### config.mk
export PLATFORM = ihp-sg13g2
export DESIGN_NAME = prewish_pattern_sequencer_flat
export DESIGN_NICKNAME = d
export VERILOG_FILES = /design/src/rtl/prewish_pattern_sequencer_pkg.sv /design/src/rtl/prewish_pattern_sequencer_if.sv /design/src/rtl/prewish_dwell_timer.sv /design/src/rtl/prewish_pattern_sequencer.sv /design/src/flat_wrapper.sv
export SDC_FILE = /design/constraint.sdc
export NUM_CORES = 1
export LEC_CHECK = 0
export ABC_AREA = 1
export BUFFER_PORTS_ARGS = -buffer_cell sg13g2_buf_4
export CORE_ASPECT_RATIO = 0.8
export CORE_UTILIZATION = 35
export CTS_CLUSTER_DIAMETER = 100
export CTS_CLUSTER_SIZE = 8
export DETAILED_ROUTE_END_ITERATION = 6
export GPL_TIMING_DRIVEN = 0
export MAX_ROUTING_LAYER = Metal4
export PLACE_DENSITY = 0.62
export RECOVER_POWER = 50
export SYNTH_ARGS = -nofsm -noshare
export SYNTH_HDL_FRONTEND = slang
export SYNTH_SLANG_ARGS = --single-unit
### constraint.sdc
create_clock -name CLK_I -period 3.55 [get_ports CLK_I]
set_input_delay 0.1775 -clock CLK_I [delete_from_list [all_inputs] [get_ports CLK_I]]
set_output_delay 0.1775 -clock CLK_I [all_outputs]
set_load 0.05 [all_outputs]
### src/rtl/prewish_pattern_sequencer_pkg.sv
// prewish_pattern_sequencer_pkg: shared states and constants for the pattern sequencer
package prewish_pattern_sequencer_pkg;
  typedef enum logic [2:0] {IDLE, FETCH, LOAD, DWELL, BLANK} state_t;
  localparam int ROLL_STEPS = 8;
  localparam int ROLL_SHIFT = $clog2(ROLL_STEPS);
  localparam int DAT_W = 8;
endpackage

### src/rtl/prewish_pattern_sequencer_if.sv
// prewish_pattern_sequencer_if: host table/playback controls and blinky-facing outputs
interface prewish_pattern_sequencer_if #(
  parameter int DEPTH_BITS = 3,
  parameter int REP_BITS = 4
);
  import prewish_pattern_sequencer_pkg::*;
  logic i_wr_en;
  logic [DEPTH_BITS-1:0] i_wr_addr;
  logic [DAT_W-1:0] i_wr_pattern;
  logic [REP_BITS-1:0] i_wr_reps;
  logic i_start;
  logic [DEPTH_BITS:0] i_count;
  logic i_loop;
  logic i_stop;
  logic o_stb;
  logic [DAT_W-1:0] o_dat;
  logic o_busy;
  logic [DEPTH_BITS-1:0] o_index;
  logic o_done;
  modport master(
    output i_wr_en, i_wr_addr, i_wr_pattern, i_wr_reps, i_start, i_count, i_loop, i_stop,
    input o_stb, o_dat, o_busy, o_index, o_done
  );
  modport slave(
    input i_wr_en, i_wr_addr, i_wr_pattern, i_wr_reps, i_start, i_count, i_loop, i_stop,
    output o_stb, o_dat, o_busy, o_index, o_done
  );
endinterface

### src/rtl/prewish_dwell_timer.sv
// prewish_dwell_timer: counts reps full mask rotations after a load pulse, pulses expire on the last cycle
module prewish_dwell_timer
  import prewish_pattern_sequencer_pkg::*;
#(
  parameter int SYSCLK_DIV_BITS = 22,
  parameter int REP_BITS = 4
) (
  input  logic clk,
  input  logic rst,
  input  logic abort,
  input  logic load,
  input  logic [REP_BITS-1:0] reps,
  output logic expire
);
  localparam int W = REP_BITS + ROLL_SHIFT + SYSCLK_DIV_BITS;
  logic [W-1:0] cnt_q, cnt_d;
  always_comb cnt_d = abort ? '0 : load ? (W'(reps) << (ROLL_SHIFT + SYSCLK_DIV_BITS)) : cnt_q - W'(cnt_q != '0);
  assign expire = cnt_q == W'(1);
  always_ff @(posedge clk) cnt_q <= rst ? '0 : cnt_d;
endmodule

### src/rtl/prewish_pattern_sequencer.sv
// prewish_pattern_sequencer: plays a host-written (pattern, reps) table into the blinky strobe/data inputs
module prewish_pattern_sequencer
  import prewish_pattern_sequencer_pkg::*;
#(
  parameter int SYSCLK_DIV_BITS = 22,
  parameter int DEPTH_BITS = 3,
  parameter int REP_BITS = 4
) (
  input logic CLK_I,
  input logic RST_I,
  prewish_pattern_sequencer_if.slave bus
);
  localparam int ENTRIES = 1 << DEPTH_BITS;
  logic [DAT_W-1:0] pat_q [ENTRIES];
  logic [REP_BITS-1:0] rep_q [ENTRIES];
  state_t state_q, state_d;
  logic [DEPTH_BITS-1:0] idx_q, idx_d, last_q, last_d;
  logic [REP_BITS-1:0] cur_q, cur_d;
  logic loop_q, loop_d, loaded_q, loaded_d, fin_q, fin_d;
  logic stb_q, stb_d, busy_q, busy_d, done_q, done_d;
  logic [DAT_W-1:0] dat_q, dat_d;
  logic [DEPTH_BITS:0] cnt_c;
  logic active, at_last, accept, expire;
  assign cnt_c = bus.i_count[DEPTH_BITS] ? {1'b1, {DEPTH_BITS{1'b0}}} : bus.i_count;
  assign active = state_q == FETCH || state_q == LOAD || state_q == DWELL;
  assign at_last = idx_q == last_q;
  assign accept = state_q == IDLE && bus.i_start && !bus.i_stop && cnt_c != '0;
  always_comb begin
    state_d = state_q;
    idx_d = idx_q;
    last_d = last_q;
    cur_d = cur_q;
    loop_d = loop_q;
    loaded_d = loaded_q;
    fin_d = fin_q;
    if (accept) begin
      state_d = FETCH;
      idx_d = '0;
      last_d = DEPTH_BITS'(cnt_c - 1'b1);
      loop_d = bus.i_loop;
      loaded_d = 1'b0;
      fin_d = 1'b0;
    end else if (active && bus.i_stop) begin
      state_d = BLANK;
    end else if (state_q == FETCH) begin
      if (fin_q) state_d = BLANK;
      else if (rep_q[idx_q] != '0) begin
        state_d = LOAD;
        loaded_d = 1'b1;
        cur_d = rep_q[idx_q];
      end else if (!at_last) idx_d = idx_q + 1'b1;
      else if (loop_q && loaded_q) begin
        idx_d = '0;
        loaded_d = 1'b0;
      end else state_d = BLANK;
    end else if (state_q == LOAD) begin
      state_d = DWELL;
    end else if (state_q == DWELL && expire) begin
      // a finished non-looping pass spends one more FETCH cycle before blanking
      state_d = FETCH;
      if (!at_last) idx_d = idx_q + 1'b1;
      else if (loop_q) begin
        idx_d = '0;
        loaded_d = 1'b0;
      end else fin_d = 1'b1;
    end else if (state_q == BLANK) begin
      state_d = IDLE;
    end
    stb_d = state_d == LOAD || state_d == BLANK;
    dat_d = state_d == LOAD ? pat_q[idx_q] : '0;
    busy_d = state_d != IDLE;
    done_d = state_q == BLANK;
  end
  always_ff @(posedge CLK_I) begin
    if (RST_I) begin
      state_q <= IDLE;
      idx_q <= '0;
      last_q <= '0;
      cur_q <= '0;
      loop_q <= 1'b0;
      loaded_q <= 1'b0;
      fin_q <= 1'b0;
      stb_q <= 1'b0;
      dat_q <= '0;
      busy_q <= 1'b0;
      done_q <= 1'b0;
      for (int i = 0; i < ENTRIES; i++) begin
        pat_q[i] <= '0;
        rep_q[i] <= '0;
      end
    end else begin
      state_q <= state_d;
      idx_q <= idx_d;
      last_q <= last_d;
      cur_q <= cur_d;
      loop_q <= loop_d;
      loaded_q <= loaded_d;
      fin_q <= fin_d;
      stb_q <= stb_d;
      dat_q <= dat_d;
      busy_q <= busy_d;
      done_q <= done_d;
      if (bus.i_wr_en) begin
        pat_q[bus.i_wr_addr] <= bus.i_wr_pattern;
        rep_q[bus.i_wr_addr] <= bus.i_wr_reps;
      end
    end
  end
  prewish_dwell_timer #(.SYSCLK_DIV_BITS(SYSCLK_DIV_BITS), .REP_BITS(REP_BITS)) u_timer (
    .clk(CLK_I),
    .rst(RST_I),
    .abort(active && bus.i_stop),
    .load(state_q == LOAD),
    .reps(cur_q),
    .expire(expire)
  );
  assign bus.o_stb = stb_q;
  assign bus.o_dat = dat_q;
  assign bus.o_busy = busy_q;
  assign bus.o_index = idx_q;
  assign bus.o_done = done_q;
endmodule
### src/flat_wrapper.sv
// flat-port wrapper written by rule: the top's interface ports become plain ports
module prewish_pattern_sequencer_flat import prewish_pattern_sequencer_pkg::*;
#(
  parameter int SYSCLK_DIV_BITS = 22,
  parameter int DEPTH_BITS = 3,
  parameter int REP_BITS = 4
)
  (CLK_I, RST_I, bus_i_wr_en, bus_i_wr_addr, bus_i_wr_pattern, bus_i_wr_reps, bus_i_start, bus_i_count, bus_i_loop, bus_i_stop, bus_o_stb, bus_o_dat, bus_o_busy, bus_o_index, bus_o_done);
  prewish_pattern_sequencer_if #(.DEPTH_BITS(DEPTH_BITS), .REP_BITS(REP_BITS)) bus_i ();
  input logic CLK_I;
  input logic RST_I;
  input wire logic [$bits(bus_i.i_wr_en)-1:0] bus_i_wr_en;
  input wire logic [$bits(bus_i.i_wr_addr)-1:0] bus_i_wr_addr;
  input wire logic [$bits(bus_i.i_wr_pattern)-1:0] bus_i_wr_pattern;
  input wire logic [$bits(bus_i.i_wr_reps)-1:0] bus_i_wr_reps;
  input wire logic [$bits(bus_i.i_start)-1:0] bus_i_start;
  input wire logic [$bits(bus_i.i_count)-1:0] bus_i_count;
  input wire logic [$bits(bus_i.i_loop)-1:0] bus_i_loop;
  input wire logic [$bits(bus_i.i_stop)-1:0] bus_i_stop;
  output wire logic [$bits(bus_i.o_stb)-1:0] bus_o_stb;
  output wire logic [$bits(bus_i.o_dat)-1:0] bus_o_dat;
  output wire logic [$bits(bus_i.o_busy)-1:0] bus_o_busy;
  output wire logic [$bits(bus_i.o_index)-1:0] bus_o_index;
  output wire logic [$bits(bus_i.o_done)-1:0] bus_o_done;
  assign bus_i.i_wr_en = bus_i_wr_en;
  assign bus_i.i_wr_addr = bus_i_wr_addr;
  assign bus_i.i_wr_pattern = bus_i_wr_pattern;
  assign bus_i.i_wr_reps = bus_i_wr_reps;
  assign bus_i.i_start = bus_i_start;
  assign bus_i.i_count = bus_i_count;
  assign bus_i.i_loop = bus_i_loop;
  assign bus_i.i_stop = bus_i_stop;
  assign bus_o_stb = bus_i.o_stb;
  assign bus_o_dat = bus_i.o_dat;
  assign bus_o_busy = bus_i.o_busy;
  assign bus_o_index = bus_i.o_index;
  assign bus_o_done = bus_i.o_done;
  prewish_pattern_sequencer #(.SYSCLK_DIV_BITS(SYSCLK_DIV_BITS), .DEPTH_BITS(DEPTH_BITS), .REP_BITS(REP_BITS)) u_core (.CLK_I(CLK_I), .RST_I(RST_I), .bus(bus_i));
endmodule
### ihp-sg13g2_excerpts/config.mk
# From ihp-sg13g2/config.mk (excerpt)
# A value set with ?= is a default, which the design's own settings replace.
export DONT_USE_CELLS += \
sg13g2_lgcp_1 \
sg13g2_sighold \
sg13g2_slgcp_1 \
sg13g2_dfrbp_2
export CORE_MARGIN ?= 17.5
export PLACE_DENSITY ?= 0.65
export MIN_ROUTING_LAYER    ?= Metal2
export MAX_ROUTING_LAYER    ?= Metal5
### ihp-sg13g2_excerpts/tech.lef
# From ihp-sg13g2/lef/sg13g2_tech.lef (excerpt)
LAYER Metal1
  TYPE ROUTING ;
  DIRECTION HORIZONTAL ;
  PITCH 0.42 ;
  WIDTH 0.16 ;
END Metal1
LAYER Metal2
  TYPE ROUTING ;
  DIRECTION VERTICAL ;
  PITCH 0.48 ;
  WIDTH 0.20 ;
END Metal2
LAYER Metal3
  TYPE ROUTING ;
  DIRECTION HORIZONTAL ;
  PITCH 0.42 ;
  WIDTH 0.20 ;
END Metal3
LAYER Metal4
  TYPE ROUTING ;
  DIRECTION VERTICAL ;
  PITCH 0.48 ;
  WIDTH 0.20 ;
END Metal4
LAYER Metal5
  TYPE ROUTING ;
  DIRECTION HORIZONTAL ;
  PITCH 0.42 ;
  WIDTH 0.20 ;
END Metal5
# From ihp-sg13g2/lef/sg13g2_stdcell.lef (excerpt)
SITE CoreSite
  CLASS CORE ;
  SIZE 0.48 BY 3.78 ;
END CoreSite
### ihp-sg13g2_excerpts/setRC.tcl
# From ihp-sg13g2/setRC.tcl (excerpt)
# kohm/um and pF/um, for estimates until the routed wires are extracted.
set_layer_rc -layer Metal2 -resistance 2.53519E-03 -capacitance 1.69121E-04
set_layer_rc -layer Metal3 -resistance 1.54329E-03 -capacitance 1.82832E-04
set_layer_rc -layer Metal4 -resistance 6.31424E-04 -capacitance 1.66454E-04
set_layer_rc -layer Metal5 -resistance 6.84051E-04 -capacitance 8.57431E-05
set_wire_rc -signal -resistance 2.07259E-03 -capacitance 1.73072E-04
set_wire_rc -clock -resistance 2.48603E-03 -capacitance 1.44812E-04
### ihp-sg13g2_excerpts/cells.lib
/* An excerpt, not the whole library; the values are those that the flow read. Cells: for some kinds
   of gate, the type with the most total area after synthesis of the first run. It also covers part
   of the worst setup path after synthesis of the first run. Delay tables are given for some arcs of
   that path, cut to the rows and columns near its slews and loads. The other tables are samples,
   cut to their first index points. Other cells, attributes and tables are omitted. */
/* ihp-sg13g2/lib/sg13g2_stdcell_typ_1p20V_25C.lib */
library (sg13g2_stdcell_typ_1p20V_25C) {
  delay_model : table_lookup;
  capacitive_load_unit (1,pf);
  leakage_power_unit : "1pW";
  time_unit : "1ns";
  voltage_unit : "1V";
  nom_temperature : 25;
  nom_voltage : 1.2;
  operating_conditions (sg13g2_stdcell_typ_1p20V_25C) {
    process : 1;
    temperature : 25;
    voltage : 1.2;
  }
  power_lut_template (POWER_7x7ds1) {
    variable_1 : input_transition_time;
    variable_2 : total_output_net_capacitance;
  }
  lu_table_template (TIMING_DELAY_7x7ds1) {
    variable_1 : input_net_transition;
    variable_2 : total_output_net_capacitance;
  }
  power_lut_template (passive_POWER_7x1ds1) {
    variable_1 : input_transition_time;
  }
  cell (sg13g2_and3_1) {
    area : 12.7008;
    pin (X) {
      direction : "output";
      function : "(A*B*C)";
      timing () {
        related_pin : "C";
        timing_sense : positive_unate;
        timing_type : combinational;
        cell_rise (TIMING_DELAY_7x7ds1) {
          index_1 ("0.0186, 0.0966");
          index_2 ("0.001, 0.0234, 0.039");
          values ( \
            "0.102966, 0.178324, 0.22243", \
            "0.132, 0.208011, 0.252019" \
          );
        }
      }
    }
    pin (A) {
      direction : "input";
      capacitance : 0.00253572;
      rise_capacitance : 0.0025286;
      fall_capacitance : 0.00254283;
    }
    pin (B) {
      direction : "input";
      capacitance : 0.00251441;
      rise_capacitance : 0.00255653;
      fall_capacitance : 0.00247229;
    }
    pin (C) {
      direction : "input";
      capacitance : 0.00252248;
      rise_capacitance : 0.00257661;
      fall_capacitance : 0.00246835;
    }
  }
  cell (sg13g2_dfrbpq_1) {
    area : 48.9888;
    cell_leakage_power : 510.516;
    pin (Q) {
      direction : "output";
      function : "IQ";
      timing () {
        related_pin : "CLK";
        timing_sense : non_unate;
        timing_type : rising_edge;
        cell_rise (TIMING_DELAY_7x7ds1) {
          index_1 ("0.0186, 0.0966");
          index_2 ("0.039, 0.0648");
          values ( \
            "0.264872, 0.336742", \
            "0.303134, 0.374646" \
          );
        }
      }
    }
    pin (CLK) {
      direction : "input";
      capacitance : 0.00276968;
      rise_capacitance : 0.00296935;
      fall_capacitance : 0.00253673;
      internal_power () {
        rise_power (passive_POWER_7x1ds1) {
          index_1 ("0.0186, 0.0966, 0.174");
          values ( \
            "0.0110468, 0.0106605, 0.0106869" \
          );
        }
      }
    }
    pin (D) {
      direction : "input";
      capacitance : 0.00141962;
      rise_capacitance : 0.00140953;
      fall_capacitance : 0.00142972;
    }
    pin (RESET_B) {
      direction : "input";
      capacitance : 0.00508666;
      rise_capacitance : 0.00509659;
      fall_capacitance : 0.00507838;
    }
    ff (IQ,IQN) {
      clear : "RESET_B'";
      clocked_on : "CLK";
      next_state : "D";
    }
  }
  cell (sg13g2_inv_1) {
    area : 5.4432;
    pin (Y) {
      direction : "output";
      function : "!(A)";
      timing () {
        related_pin : "A";
        timing_sense : negative_unate;
        timing_type : combinational;
        cell_fall (TIMING_DELAY_7x7ds1) {
          index_1 ("0.174, 0.3294");
          index_2 ("0.001, 0.0234, 0.039");
          values ( \
            "0.0504068, 0.151895, 0.196172", \
            "0.0639681, 0.20284, 0.259958" \
          );
        }
      }
    }
    pin (A) {
      direction : "input";
      capacitance : 0.00286745;
      rise_capacitance : 0.0029192;
      fall_capacitance : 0.00281571;
    }
  }
  cell (sg13g2_nand2_1) {
    area : 7.2576;
    cell_leakage_power : 81.2456;
    pin (Y) {
      direction : "output";
      function : "!(A*B)";
      internal_power () {
        related_pin : "B";
        rise_power (POWER_7x7ds1) {
          index_1 ("0.0186, 0.0966, 0.174");
          index_2 ("0.001, 0.0234");
          values ( \
            "0.00191815, 0.00206323", \
            "0.00176814, 0.00192937", \
            "0.00188254, 0.00186873" \
          );
        }
      }
    }
    pin (A) {
      direction : "input";
      capacitance : 0.00288593;
      rise_capacitance : 0.00292764;
      fall_capacitance : 0.00284422;
    }
    pin (B) {
      direction : "input";
      capacitance : 0.00297812;
      rise_capacitance : 0.00309603;
      fall_capacitance : 0.0028602;
    }
  }
  cell (sg13g2_nor2_1) {
    area : 7.2576;
    pin (Y) {
      direction : "output";
      function : "!(A+B)";
      timing () {
        related_pin : "B";
        timing_sense : negative_unate;
        timing_type : combinational;
        cell_rise (TIMING_DELAY_7x7ds1) {
          index_1 ("0.0966, 0.174, 0.3294");
          index_2 ("0.0234, 0.039");
          values ( \
            "0.203188, 0.293381", \
            "0.236449, 0.327929", \
            "0.294866, 0.395804" \
          );
        }
      }
    }
    pin (A) {
      direction : "input";
      capacitance : 0.00304068;
      rise_capacitance : 0.00301218;
      fall_capacitance : 0.00306918;
    }
    pin (B) {
      direction : "input";
      capacitance : 0.00291906;
      rise_capacitance : 0.00299277;
      fall_capacitance : 0.00284534;
    }
  }
  cell (sg13g2_o21ai_1) {
    area : 9.072;
    cell_leakage_power : 126.64;
    pin (Y) {
      direction : "output";
      function : "!((A1+A2)*B1)";
    }
    pin (A1) {
      direction : "input";
      capacitance : 0.00337155;
      rise_capacitance : 0.00346418;
      fall_capacitance : 0.00327892;
    }
    pin (A2) {
      direction : "input";
      capacitance : 0.0033406;
      rise_capacitance : 0.00352754;
      fall_capacitance : 0.00315366;
    }
    pin (B1) {
      direction : "input";
      capacitance : 0.00320963;
      rise_capacitance : 0.00329962;
      fall_capacitance : 0.00311964;
    }
  }
}
* Use of the excerpt's cells after synthesis of the first run
** Cells by type
- dfrbpq_1 :: number 155, total area 7593.3 µm²
- nand2_1 :: number 196, total area 1422.5 µm²
- o21ai_1 :: number 117, total area 1061.4 µm²
- inv_1 :: number 76, total area 413.7 µm²
- nor2_1 :: number 46, total area 333.8 µm²
- and3_1 :: number 7, total area 88.9 µm²
- other types (25) :: number 271, total area 2614.4 µm²
- all cells :: number 868, total area 13528.0 µm²

* Worst setup path after synthesis of the first run, arc by arc
No wires, ideal clock.
** Start of the path
- Kind :: register -> register
- Clock arrival at the launching flip-flop :: 0.0000 ns
** Arcs
- dfrbpq_1 :: arc CLK -> Q, edge in and out rise -> rise, input slew 0.0000 ns, load capacitance 0.0648 pF, arc delay 0.3276 ns, output arrival 0.3276 ns
- inv_1 :: arc A -> Y, edge in and out rise -> fall, input slew 0.2689 ns, load capacitance 0.0253 pF, arc delay 0.1895 ns, output arrival 0.5171 ns
- nor2_1 :: arc B -> Y, edge in and out fall -> rise, input slew 0.1363 ns, load capacitance 0.0234 pF, arc delay 0.2203 ns, output arrival 0.7374 ns
- buf_1 :: arc A -> X, edge in and out rise -> rise, input slew 0.2155 ns, load capacitance 0.0298 pF, arc delay 0.1971 ns, output arrival 0.9345 ns
- a22oi_1 :: arc A1 -> Y, edge in and out rise -> fall, input slew 0.1306 ns, load capacitance 0.0028 pF, arc delay 0.0943 ns, output arrival 1.0289 ns
- nand3_1 :: arc A -> Y, edge in and out fall -> rise, input slew 0.0650 ns, load capacitance 0.0026 pF, arc delay 0.0450 ns, output arrival 1.0739 ns
- and3_1 :: arc C -> X, edge in and out rise -> rise, input slew 0.0457 ns, load capacitance 0.0014 pF, arc delay 0.1144 ns, output arrival 1.1883 ns
** At the end point
- Arrival time :: 1.1883 ns
- Data required time :: 3.4317 ns
- Setup slack :: 2.2434 ns

==> results of run 1 <==
==> what timing repair did <==
item / CTS / global route
hold endpoints to repair: 1 / 0
endpoints found under the setup margin: 0 / 0
hold buffers: 1 / 0
==> worst max-delay path, stage by stage (launching register included) <==
cell      delay [ns]
dfrbpq_1        0.26
buf_2           0.13
buf_1           0.18
nand3_1         0.13
nand2_1         0.08
nand2_1         0.06
nand2_1         0.06
nor2_1          0.04
nand2_1         0.09
nand3_1         0.19
nor2_2          0.23
inv_1           0.13
a21oi_1         0.16
==> stage by stage <==
| step | setup slack [ns] | instance area (um2) | utilization [%] | power [uW] | hold WS (ns) |
|---|---|---|---|---|---|
| after floorplan | 2.24 | 14600 | - | 3000 | 0.266 |
| final | 1.66 | 16900 | 44.2 | 5050 | 0.0571 |
| after CTS | 1.66 | 17000 | 44.6 | 5080 | 0.0356 |
| after global routing | 1.46 | 16900 | 44.2 | 5230 | 0.0465 |
| after global placement | 1.83 | 15200 | 39.8 | 3120 | 0.275 |
| after detailed placement | 1.69 | 15500 | 40.5 | 3140 | 0.279 |
==> synth_stat cells (all sizes together) <==
cell type	n	area share, %
dfrbpq	155	56
a22oi	5	0.40
and3	7	0.66
buf	33	2.1
inv	79	3.2
xor2	1	0.11
o21ai	117	7.8
nand3b	4	0.38
nand2	200	11
nor4	2	0.16
and2	2	0.13
tiehi	1	0.054
nand4	3	0.24
nand3	43	2.9
nor3	11	1.0
nand2b	53	3.6
nor2	54	3.1
xnor2	5	0.54
a21oi	76	5.3
nor2b	10	0.72
a221oi	3	0.32
a21o	4	0.38
==> logic make-up after synthesis <==
logic type / after synthesis / share of synthesized area (%)
xor+xnor: 6 / 0.644
other cells: 1 / 0.0536
compound gates: 205 / 14.2
buf+inv: 112 / 5.28
simple gates: 389 / 23.7
flops: 155 / 56.1
==> flip-flops by register name (all words and copies together) (netlist names), named ones only <==
| name | flops |
|---|---|
| u_core.bus.o_done | 1 |
| u_core.state_q | 3 |
| u_core.last_q | 3 |
| u_core.u_timer.cnt_q | 29 |
| u_core.cur_q | 4 |
| u_core.bus.o_stb | 1 |
| u_core.bus.o_dat | 8 |
| u_core.pat_q | 64 |
| u_core.bus.o_index | 3 |
| u_core.bus.o_busy | 1 |
| u_core.fin_q | 1 |
| u_core.rep_q | 32 |
| u_core.loaded_q | 1 |
| u_core.loop_q | 1 |
==> cells in the final DEF, fill, tap and decap left out, types with 2 or more instances in the layout <==
cell / n
buf_8: 34
a21oi_1: 72
inv_2: 3
tiehi: 155
nand2_1: 196
nor4_1: 2
a21oi_2: 4
inv_1: 81
buf_1: 76
nor2_2: 8
buf_2: 5
buf_4: 23
and3_1: 7
nor2_1: 46
nand2b_1: 53
nand3b_1: 4
nor2b_1: 8
nand3_1: 43
nor2b_2: 2
a22oi_1: 5
dfrbpq_1: 155
nor3_2: 4
xnor2_1: 5
a21o_1: 4
buf_16: 16
and2_1: 2
o21ai_1: 117
nor3_1: 7
nand4_1: 3
nand2_2: 4
a221oi_1: 3
==> area by class of cell <==
cell class	count	area [um2]	area share [%]
clock inverters	5	27.2	0.161
multi-input cells	600	5210	30.8
tie cells	155	1120	6.67
clock buffers	49	1500	8.91
flip-flops and latches	155	7590	45.0
inverters	79	435	2.58
plain buffers	33	272	1.61
repair buffers	74	713	4.23
==> worst max-delay path by stage <==
stage | from | endpoint | slack [ns] | depth (start not counted)
global placement | flop | u_core.bus.o_dat[6]$_SDFF_PP0_ | 1.83 | 11
global route | flop | u_core.bus.o_dat[0]$_SDFF_PP0_ | 1.46 | 14
floorplan | u_core.bus.o_index[1]$_SDFFE_PP0P_ | u_core.bus.o_dat[4]$_SDFF_PP0_ | 2.24 | 6
CTS | flop | u_core.bus.o_dat[0]$_SDFF_PP0_ | 1.66 | 14
detailed placement | flop | u_core.bus.o_dat[6]$_SDFF_PP0_ | 1.69 | 14
finish | flop | u_core.bus.o_dat[0]$_SDFF_PP0_ | 1.66 | 12
==> routing by layer <==
metal	share of wire [%]	global-route usage, %	wire length, um	up-vias
Metal2	51	16.3	13800	2755
Metal1	-	-	-	3377
Metal4	3.1	0.0162	832	0
Metal3	46	11.6	12500	115
Metal5	0	-	0	-
==> power groups by stage <==
stage | combinational, uW | sequential (uW) | clock [uW]
after floorplan | 403 | 2600 | 0
after global placement | 516 | 2610 | 0
after detailed placement | 531 | 2610 | 0
after CTS | 535 | 2590 | 1960
after global routing | 600 | 2600 | 2040
final | 533 | 2590 | 1930
==> impl_metrics.ini, run 1 <==
[run_status]
status = complete, but fails checks
violations = max-fanout violations

[hold_path]
min_to = u_core.last_q[1]$_SDFFE_PP0P_
min_path_type = in2reg
whs_path_depth = 3
min_from = bus_i_count[0]

[sta]
rsz0062_at_grt = no
maxSlewViolCount = 0
setup_viol = 0
min_period_over_period_pct = 53.1
drv_fanout = 1
fin_skew_ns = 0.00600
worst_pin_slew_ns = 0.610
fmax_ghz = 0.530
fin_tns_setup_ns = 0
hold_viol = 0
fin_crit_ns = 1.89
maxSlewHeadroom_pct = 75.7

[layout]
layout.cells.non_filler = 1150
diodes = 0
final.fill_count = 2357
drive_above_1_share_pct = 8.96
nNetsFinal = 1172
area_growth_pct = 24.7

[global_route]
grt_max_degree = 17
grt_pass1_wl_um = 42300
grt_overflow = 0
grt_util_all_layers_pct = 9.47
grt_pass1_vias = 6431
antenna_found_initial = 0

[clocking]
clkLatencyLatePin_ns = 0.37
clkTransAtPathRegs_ns = 0.03
cts_made_buffers = 49
cts_tree = done
post-cts-setup-buffers = 0
cts_root_buf = buf_8
clock_path_buffers = 3
ctsResizeCount = 0
h-tree-depth = 5
clock_sinks = 155

[logic_synthesis]
seq_area_frac_synth_pct = 56.1
syn_inst = 868
post_synth_num_cell_types = 31
ys_seq_elements = 155
ys_warn_count = 1
avgSynthCellArea_um2 = 15.6
syn-cell-area_mm2 = 0.0135

[critical_path]
arrival_ns = 2.10
endpoint_kind = flop
reg2reg_depth = 12
critPathMaxFanout = 8
worstReg2RegEnd = u_core.bus.o_dat[0]$_SDFF_PP0_
startpoint_type = flop
required_ns = 3.76
reg2reg_setup_slack_ns = 1.66
crit_type = reg2reg

[die]
initial_utilization_pct = 35.5
fp.dieArea_mm2 = 0.0537
ios = 39
row_count = 46
taps = 0
die_w_um = 255
die_h_um = 211
core_mm2 = 0.0381

[place]
place_congestion = 0.579
dp.cells = 1095
portBuffers = 38
dp_hpwl_um = 20500

[routing]
dr.pass1.iters = 4
post-route-drc-count = 0
drtIter0Drc = 252
drtAntennaViolNets = 0
post_drt_wl_per_cell_um = 23.6
routed_wl_um = 27100
vias = 6247
vias_per_cell = 5.43

[run]
maxCapViolations = 0

[pwr]
sequentialPowerShare_pct = 51.2
p_sw_uw = 979
intPower_uw = 4070
power_density_mw_per_mm2 = 299
max-vdd-ir-drop_mv = 5.75
netSwitchingFraction_pct = 19.4
power_leakage_uw = 1.40
pwr-share-comb_pct = 10.5
pwr-share-clk_pct = 38.2
Power figures use the tool's default switching activity.
==> run 2, diff against run 1 <==
ABC_AREA = 0   (was 1)
clock period = 1.98 ns   (was 3.55 ns; I/O delays follow)
==> run 2 against run 1 <==
Net effect: the run still ends with max-fanout violations unresolved; final area increased by 4.3%; cell count fell by 9.9%; largest cell class unchanged; largest power group unchanged; die area grew 4.8%; via count fell by 5.6%; first-iteration DRC count increased by 1.6%; highest routed layer unchanged.
==> impl_metrics.ini, run 2 <==
[logic_synthesis]
synthFlopType = dfrbpq_1
syn-cell-area_mm2 = 0.0143
ys_seq_elements = 155
synthTopCellsByCount = dfrbpq_1 (155), nand2_1 (70), o21ai_1 (69)
yosysTopAreaCellShare_pct = 53.1
seq_area_frac_synth_pct = 53.1
ys_warn_count = 1
avgSynthCellArea_um2 = 18.9
synth_area_leaders = dfrbpq_1 (53%), mux2_1 (6.7%), mux4_1 (6.4%)
synth_top_cell_by_area = dfrbpq_1
synth.most_common_cell = dfrbpq_1
post_synth_num_cell_types = 37
syn_inst = 756

[die]
row_count = 47
ios = 39
die_h_um = 216
core_mm2 = 0.0401
taps = 0
fp.dieArea_mm2 = 0.0563
initial_utilization_pct = 35.7
die_w_um = 261

[sta]
maxSlewHeadroom_pct = 74.3
drv_fanout = 1
fmax_ghz = 0.557
fin_skew_ns = 0.0104
min_period_over_period_pct = 90.7
worst_pin_slew_ns = 0.643
rsz0062_at_grt = no
hold_viol = 0
fin_crit_ns = 1.80
fin_tns_setup_ns = 0
maxSlewViolCount = 0
setup_viol = 0

[global_route]
grt_pass1_vias = 6390
grt_util_all_layers_pct = 9.36
grt_overflow = 0
grt_pass1_wl_um = 43300
grt_max_degree = 17
antenna_found_initial = 0

[layout]
largest_reg_flops = 64
reg_top3 = u_core.pat_q: 64 flops, u_core.rep_q: 32 flops, u_core.u_timer.cnt_q: 29 flops
drive_above_1_share_pct = 7.82
regMostFlops = u_core.pat_q
layout.cells.non_filler = 1036
diodes = 0
layout_common_cells = dfrbpq_1 (155), tiehi (155), buf_1 (106)
area_growth_pct = 23.2
nNetsFinal = 1058

[pwr]
max-vdd-ir-drop_mv = 13.7
p_sw_uw = 2100
sequentialPowerShare_pct = 48.6
netSwitchingFraction_pct = 21.2
pwr-share-comb_pct = 16.1
intPower_uw = 7790
pwr-share-clk_pct = 35.3
power_leakage_uw = 1.50
power_density_mw_per_mm2 = 562

[critical_path]
arrival_ns = 2.04
r2r_start = u_core.bus.o_index[0]$_SDFFE_PP0P_
path_buf_inv = 3
critPathMaxFanout = 8
reg2reg_depth = 7
critPathLaunch = u_core.bus.o_index[0]$_SDFFE_PP0P_
worst_path_most_repeated_cell = buf_1
startpoint_type = flop
reg2reg_setup_slack_ns = 0.18
endpoint_kind = flop
crit_path_max_incr_delay_ns = 0.40
crit_path_end = u_core.bus.o_dat[5]$_SDFF_PP0_
cp_top_family = buffers and inverters
crit_type = reg2reg
worstReg2RegEnd = u_core.bus.o_dat[5]$_SDFF_PP0_
crit_slowest_cell = buf_1
path_cells = buf_1 -> buf_1 -> buf_1 -> mux4_1 -> nor2b_1 -> a21oi_1 -> nor2_1
required_ns = 2.23
cp.depth = 7

[run]
maxCapViolations = 0

[routing]
metal2_length_um = 13800
routed_wl_um = 27900
post_drt_wl_per_cell_um = 26.9
dr.pass1.iters = 4
dr_wl_metal3_um = 13500
metal4_length_um = 626
post-route-drc-count = 0
vias = 5900
drtIter0Drc = 256
drtAntennaViolNets = 0
vias_per_cell = 5.69

[clocking]
clock_path_buffers = 3
clkLatencyLatePin_ns = 0.37
cts_tree = done
cts_root_buf = buf_8
post-cts-setup-buffers = 0
ctsResizeCount = 0
clkTransAtPathRegs_ns = 0.03
clock_sinks = 155
h-tree-depth = 5
cts.hold.buffers_added = 11
cts_made_buffers = 49

[run_status]
violations = max-fanout violations
status = complete, but fails checks

[hold_path]
min_path_type = in2reg

[place]
portBuffers = 24
dp.cells = 971
dp_hpwl_um = 20600
place_congestion = 0.559
==> run 2: cell count changes in the layout (fill, tap and decap cells not counted), moves of 10 or more <==
cell,delta
o21ai_1,-48
dlygate4sd3_1,+10
mux2_1,+53
inv_1,-66
nor2b_1,+54
nand2_1,-126
nor3_1,+16
nand3_1,-38
mux4_1,+24
a21oi_1,-41
nand2b_1,+10
nor4_1,+10
buf_1,+30
==> run 2: worst min-delay path by stage <==
stage	slack, ns	to	startpoint	cells after the start
6_report	0.009	u_core.rep_q[2][3]$_SDFFCE_PN0P_	bus_i_wr_reps[3]	3
3_3_place_gp	0.29	u_core.pat_q[6][6]$_SDFFCE_PN0P_	u_core.pat_q[6][6]$_SDFFCE_PN0P_	2
4_1_cts	0.004	u_core.last_q[1]$_SDFFE_PP0P_	bus_i_count[1]	4
3_5_place_dp	0.28	u_core.u_timer.cnt_q[28]$_SDFF_PP0_	u_core.cur_q[3]$_SDFFE_PP0P_	2
2_1_floorplan	0.25	u_core.last_q[1]$_SDFFE_PP0P_	bus_i_count[3]	2
5_1_grt	0.009	u_core.pat_q[6][0]$_SDFFCE_PN0P_	bus_i_wr_pattern[0]	3
==> run 2: worst reg2reg max path: cells and delay by family (launching register included) <==
kind / cells / stage delay (ns)
flops: 1 / 0.20
simple gates: 2 / 0.16
buf+inv: 3 / 0.82
compound gates: 1 / 0.13
mux: 1 / 0.38
==> run 2: metrics by stage <==
stage          utilization [%]  instance area [um2]  power, uW  setup WS [ns]  hold WS [ns]
5_1_grt                   43.9                17600       9550         0.0614       0.00851
6_report                  43.9                17600       9890          0.184       0.00916
3_3_place_gp              39.3                15800       6360          0.277         0.288
2_1_floorplan                -                15400       6070          0.545         0.254
4_1_cts                   44.3                17700       9930          0.150       0.00371
3_5_place_dp              40.0                16000       6420          0.168         0.284
==> run 2: power by group through the flow <==
stage,clock [uW],combinational (uW),sequential (uW)
finish,3500,1590,4810
global route,3680,1200,4670
CTS,3520,1600,4810
detailed placement,0,1570,4850
global placement,0,1520,4840
floorplan,0,1260,4810
==> run 2: logic make-up after synthesis <==
group / synth area share [%]
other cells: 0.0508
simple gates: 20.4
buf+inv: 4.37
flops: 53.1
compound gates: 6.96
xor+xnor: 1.93
mux: 13.1
==> run 2: metal layers <==
layer | global-route usage, % | part of all wire [%]
Metal2 | 15.1 | 49
Metal3 | 11.9 | 48
Metal5 | - | 0
Metal4 | 0.324 | 2.2
==> run 2: final cells by class <==
cell class	instances	area, um2
Fill cell	2371	22500
Sequential cell	155	7590
Multi-Input combinational cell	525	6070
Clock buffer	49	1500
Tie cell	155	1120
Timing Repair Buffer	72	695
Buffer	65	537
Inverter	10	54.4
Clock inverter	5	27.2
